File: config.mk
export PLATFORM = ihp-sg13g2
export DESIGN_NAME = mul_div_stim_gen
export DESIGN_NICKNAME = d
export VERILOG_FILES = /design/src/rtl/mul_div_stim_gen.sv
export SDC_FILE = /design/constraint.sdc
export NUM_CORES = 1
export LEC_CHECK = 0
export CAP_MARGIN = 20
export CORE_ASPECT_RATIO = 0.6
export CORE_MARGIN = 25
export CORE_UTILIZATION = 40
export CTS_BUF_LIST = sg13g2_buf_16
export DETAILED_ROUTE_END_ITERATION = 12
export DONT_BUFFER_PORTS = 1
export SLEW_MARGIN = 10
export SYNTH_ARGS = -nofsm -noshare
export SYNTH_HDL_FRONTEND = slang
export SYNTH_SLANG_ARGS = --single-unit
File: constraint.sdc
create_clock -name clk -period 2.7 [get_ports clk]
set_input_delay 0.135 -clock clk [delete_from_list [all_inputs] [get_ports clk]]
set_output_delay 0.135 -clock clk [all_outputs]
set_load 0.005 [all_outputs]
File: src/rtl/mul_div_stim_gen.sv
// PRNG-driven operand/op-select generator for the floating-point mul/div datapath.
// Runs a programmed number of operations, each offered over a valid/ready handshake.
module mul_div_stim_gen #(
  parameter int unsigned WIDTH   = 32,
  parameter int unsigned COUNT_W = 16,
  parameter logic [63:0] SEED    = 64'h0000_0000_0000_0001
) (
  input  logic               clk,
  input  logic               arst,
  input  logic               start,
  input  logic [1:0]         mode,
  input  logic [1:0]         sel_mode,
  input  logic [COUNT_W-1:0] num_ops,
  input  logic               abort,
  input  logic               o_ready,
  output logic               o_valid,
  output logic [WIDTH-1:0]   a,
  output logic [WIDTH-1:0]   b,
  output logic               sel,
  output logic               busy,
  output logic               done,
  output logic [COUNT_W-1:0] ops_sent
);

  localparam logic [63:0] SEED_INIT = (SEED == 64'h0) ? 64'h1 : SEED;

  typedef enum logic [1:0] {S_IDLE, S_LOAD, S_SEND, S_DONE} state_t;

  state_t             state;
  logic [63:0]        prng;
  logic [63:0]        s_next;
  logic [1:0]         mode_q;
  logic [1:0]         sel_mode_q;
  logic [COUNT_W-1:0] num_q;
  logic [COUNT_W-1:0] ops_inc;
  logic [WIDTH-1:0]   ra;
  logic [WIDTH-1:0]   rb;
  logic [WIDTH-1:0]   gen_a;
  logic [WIDTH-1:0]   gen_b;
  logic               gen_sel;
  logic               accept;
  logic               last;

  function automatic logic [63:0] xorshift64(input logic [63:0] x);
    logic [63:0] t;
    t = x;
    t = t ^ (t << 13);
    t = t ^ (t >> 7);
    t = t ^ (t << 17);
    return t;
  endfunction

  function automatic logic [WIDTH-1:0] special_val(input logic [1:0] idx);
    logic [WIDTH-1:0] v;
    case (idx)
      2'd0:    v = '0;
      2'd1:    v = WIDTH'(1);
      2'd2:    v = {1'b1, {(WIDTH-1){1'b0}}};
      default: v = '1;
    endcase
    return v;
  endfunction

  // Next operation is always derived from the stepped state, so LOAD and
  // accept-in-SEND share the same generation path.
  always_comb begin
    s_next = xorshift64(prng);
    ra     = s_next[WIDTH-1:0];
    rb     = s_next[63:64-WIDTH];
    gen_a  = ra;
    gen_b  = rb;
    case (mode_q)
      2'd1: if (ra < rb) begin
        gen_a = rb;
        gen_b = ra;
      end
      2'd2: if (ra > rb) begin
        gen_a = rb;
        gen_b = ra;
      end
      2'd3: begin
        gen_a = special_val(s_next[1:0]);
        gen_b = special_val(s_next[3:2]);
      end
      default: ;
    endcase
  end

  always_comb begin
    gen_sel = 1'b0;
    case (sel_mode_q)
      2'd0:    gen_sel = 1'b0;
      2'd1:    gen_sel = 1'b1;
      2'd2:    gen_sel = (state == S_SEND) ? ~sel : 1'b0;
      default: gen_sel = s_next[63];
    endcase
  end

  always_comb begin
    accept  = o_valid & o_ready;
    ops_inc = ops_sent + COUNT_W'(1);
    last    = (ops_inc == num_q);
  end

  always_ff @(posedge clk or negedge arst) begin
    if (!arst) begin
      state      <= S_IDLE;
      prng       <= SEED_INIT;
      mode_q     <= '0;
      sel_mode_q <= '0;
      num_q      <= '0;
      o_valid    <= 1'b0;
      a          <= '0;
      b          <= '0;
      sel        <= 1'b0;
      busy       <= 1'b0;
      done       <= 1'b0;
      ops_sent   <= '0;
    end else begin
      done <= 1'b0;
      case (state)
        S_IDLE: begin
          if (start) begin
            mode_q     <= mode;
            sel_mode_q <= sel_mode;
            num_q      <= num_ops;
            ops_sent   <= '0;
            if (num_ops == '0) begin
              done  <= 1'b1;
              state <= S_DONE;
            end else begin
              busy  <= 1'b1;
              state <= S_LOAD;
            end
          end
        end
        S_LOAD: begin
          prng    <= s_next;
          a       <= gen_a;
          b       <= gen_b;
          sel     <= gen_sel;
          o_valid <= 1'b1;
          state   <= S_SEND;
        end
        S_SEND: begin
          if (accept) ops_sent <= ops_inc;
          // A same-cycle accept is counted above before abort ends the run.
          if ((accept && last) || abort) begin
            o_valid <= 1'b0;
            busy    <= 1'b0;
            done    <= 1'b1;
            state   <= S_DONE;
          end else if (accept) begin
            prng <= s_next;
            a    <= gen_a;
            b    <= gen_b;
            sel  <= gen_sel;
          end
        end
        S_DONE:  state <= S_IDLE;
        default: state <= S_IDLE;
      endcase
    end
  end

endmodule

==> impl_metrics.json <==
{
  "grt_pass1_wl_um": 79300,
  "cp.required_ns": 2.88,
  "gr-total-overflow": 0,
  "routabilityCongestion": 0.591,
  "cts.clk_slew.worst_paths_ns": 0.02,
  "io_pins": 109,
  "yosysWarnings": 1,
  "stdcell_count": 1528,
  "drive_above_1_share_pct": 10.0,
  "fin_crit_ns": 2.70,
  "syn_inst": 1218,
  "relSlewSlack_pct": 87.4,
  "seq_area_frac_synth_pct": 41.9,
  "post-dp-hpwl_um": 44200,
  "final_antenna_net_count": 0,
  "grt_use_total_pct": 9.53,
  "critPathLaunchType": "flip-flop",
  "clk_latency_ns": 0.30,
  "num_tap_cells": 0,
  "synthTopCellsByCount": "xnor2_1, dfrbpq_1, o21ai_1, nand2_1, a22oi_1",
  "areaGrowthSynthToFinish_pct": 21.6,
  "place_inst": 1351,
  "finalNetCount": 1545,
  "yosys.cell_types.count": 37,
  "cts_tree": "done",
  "fp.dieH_um": 223,
  "grtUsagemetal4_pct": 0.184,
  "antenna_found_initial": 0,
  "n_antenna_cell": 0,
  "status": "finished with violations",
  "core-area_mm2": 0.0488,
  "use_metal3_pct": 18.9,
  "syn_area_mm2": 0.0199,
  "synth_top_area_share_pct": 41.9,
  "worstMarginPinSlew_ns": 0.317,
  "synth-seq-cells": 170,
  "violations": "hold timing, fanout limit",
  "clock.fmax_ghz": 0.371,
  "dieArea_mm2": 0.0753,
  "post_drt_wl_per_cell_um": 36.9,
  "synth_nets": 1243,
  "vias_per_cell": 6.70,
  "finClkSkew_ns": 0.0139,
  "clock_path_buffers": 3,
  "yosysMostFrequentCell": "xnor2_1",
  "arrival_ns": 2.87,
  "root_buffer": "buf_16",
  "drv_fanout": 1,
  "drv_slew": 0,
  "path_class": "flip-flop to flip-flop",
  "portBuffers": 0,
  "syn_area_per_cell_um2": 16.3,
  "start_util_pct": 40.7,
  "maxCapViolCount": 0,
  "busiest_layer": "Metal3",
  "num_vias": 10200,
  "synth-main-ff-cell": "dfrbpq_1",
  "clkSinkCount": 170,
  "cts_inserted_buffers": 49,
  "grt_pass1_vias": 10000,
  "reg2reg_slack_ns": 0.002,
  "synth_top_area_cell": "dfrbpq_1",
  "hold_class": "input pin to asynchronous set/reset pin",
  "first_iter_violations": 879,
  "wl_um": 56400,
  "drc": 0,
  "first_pass_iters": 5,
  "fin_crit_sh_pct": 99.9,
  "synth.area.top_cells": "dfrbpq_1, xnor2_1, a22oi_1",
  "num_rows": 45,
  "rsz0062_at_grt": "true",
  "die_w_um": 338,
  "hold_viol": 2,
  "cp-end-kind": "flip-flop",
  "grt_max_degree": 171,
  "whs_ns": -0.00464,
  "worstPathMaxFanout": 8,
  "setup_viol": 0,
  "grt_util_metal2_pct": 18.6,
  "htreeDepth": 5
}
-- worst max-delay path: stages (launching register included) --
cell	delay, ns
dfrbpq_1	0.25
xor2_1	0.25
xor2_1	0.26
xnor2_1	0.15
a22oi_1	0.14
nand4_1	0.20
nor4_2	0.19
buf_2	0.14
buf_1	0.08
nand2_1	0.07
a21oi_2	0.09
or3_1	0.12
a21oi_1	0.08
o21ai_1	0.09
buf_2	0.12
buf_2	0.11
buf_4	0.12
a21o_1	0.11
-- per-stage QoR --
stage	instance area [um^2]	utilization, %	worst slack, ns	setup TNS (ns)
2_1_floorplan	19900	-	0.234	0
4_1_cts	23500	48.1	0.000621	0
5_1_grt	24200	49.6	-0.0577	-1.57
3_3_place_gp	20700	42.4	-0.152	-3.74
6_report	24200	49.6	0.00200	0
3_5_place_dp	20700	42.4	-0.172	-4.23
-- area by class of cell --
class / instances / area [um^2]
Timing Repair Buffer: 339 / 3140
Sequential cell: 170 / 8350
Inverter: 60 / 328
Fill cell: 2738 / 24600
Clock buffer: 49 / 2220
Multi-Input combinational cell: 900 / 10100
Clock inverter: 10 / 54.4
-- sequential cells by signal (all words and copies together) (netlist names) --
signal and cells:
b 32, sel_mode_q 2, prng 64, o_valid 1, sel 1, done 1, ops_sent 16, num_q 16
busy 1, a 32, mode_q 2, state 2
-- path summary, 6_finish.rpt --
path / from / endpoint / depth (start not counted)
max: prng[9] / a[17] / 17
min in group clk: abort / o_valid / 4
min reg2reg: prng[53] / prng[53] / 2
min: arst / num_q[14] / 0
max reg2reg: prng[9] / a[17] / 17
max in group asynchronous: arst / b[30] / 0
-- cells in the final DEF, fill, tap and decap left out, types with 40 or more instances in the layout --
cell type and n:
nand2_1 84, xnor2_1 192, dfrbpq_1 159, buf_1 243, xor2_1 53, nor2_1 78
nand2b_1 52, buf_16 49, o21ai_1 92, inv_1 69, a22oi_1 80, a21oi_1 77
buf_2 40
-- repair_timing --
item                                   CTS  global route
pin swaps                               12            64
setup endpoints to repair               34            97
setup buffers                           20            78
hold buffers                            20             0
gates resized for setup                  0            23
endpoints found under the hold margin   20             0
-- per-layer routing --
metal | part of all wire [%] | vias up | wire length (um)
Metal1 | - | 4951 | -
Metal2 | 42 | 4853 | 23600
Metal3 | 54 | 399 | 30200
Metal4 | 3.4 | 42 | 1910
Metal5 | 1.3 | - | 742
-- logic make-up after synthesis --
kind of cell / synth area share (%)
buffers and inverters: 7.46
AO/OA/AOI/OAI: 17.0
AND/OR/NAND/NOR: 13.4
XOR/XNOR: 17.9
flip-flops: 41.9
multiplexers: 2.38
Power is not shown: default switching activity piles up to over one toggle a cycle in this logic, so the estimate is an artifact.
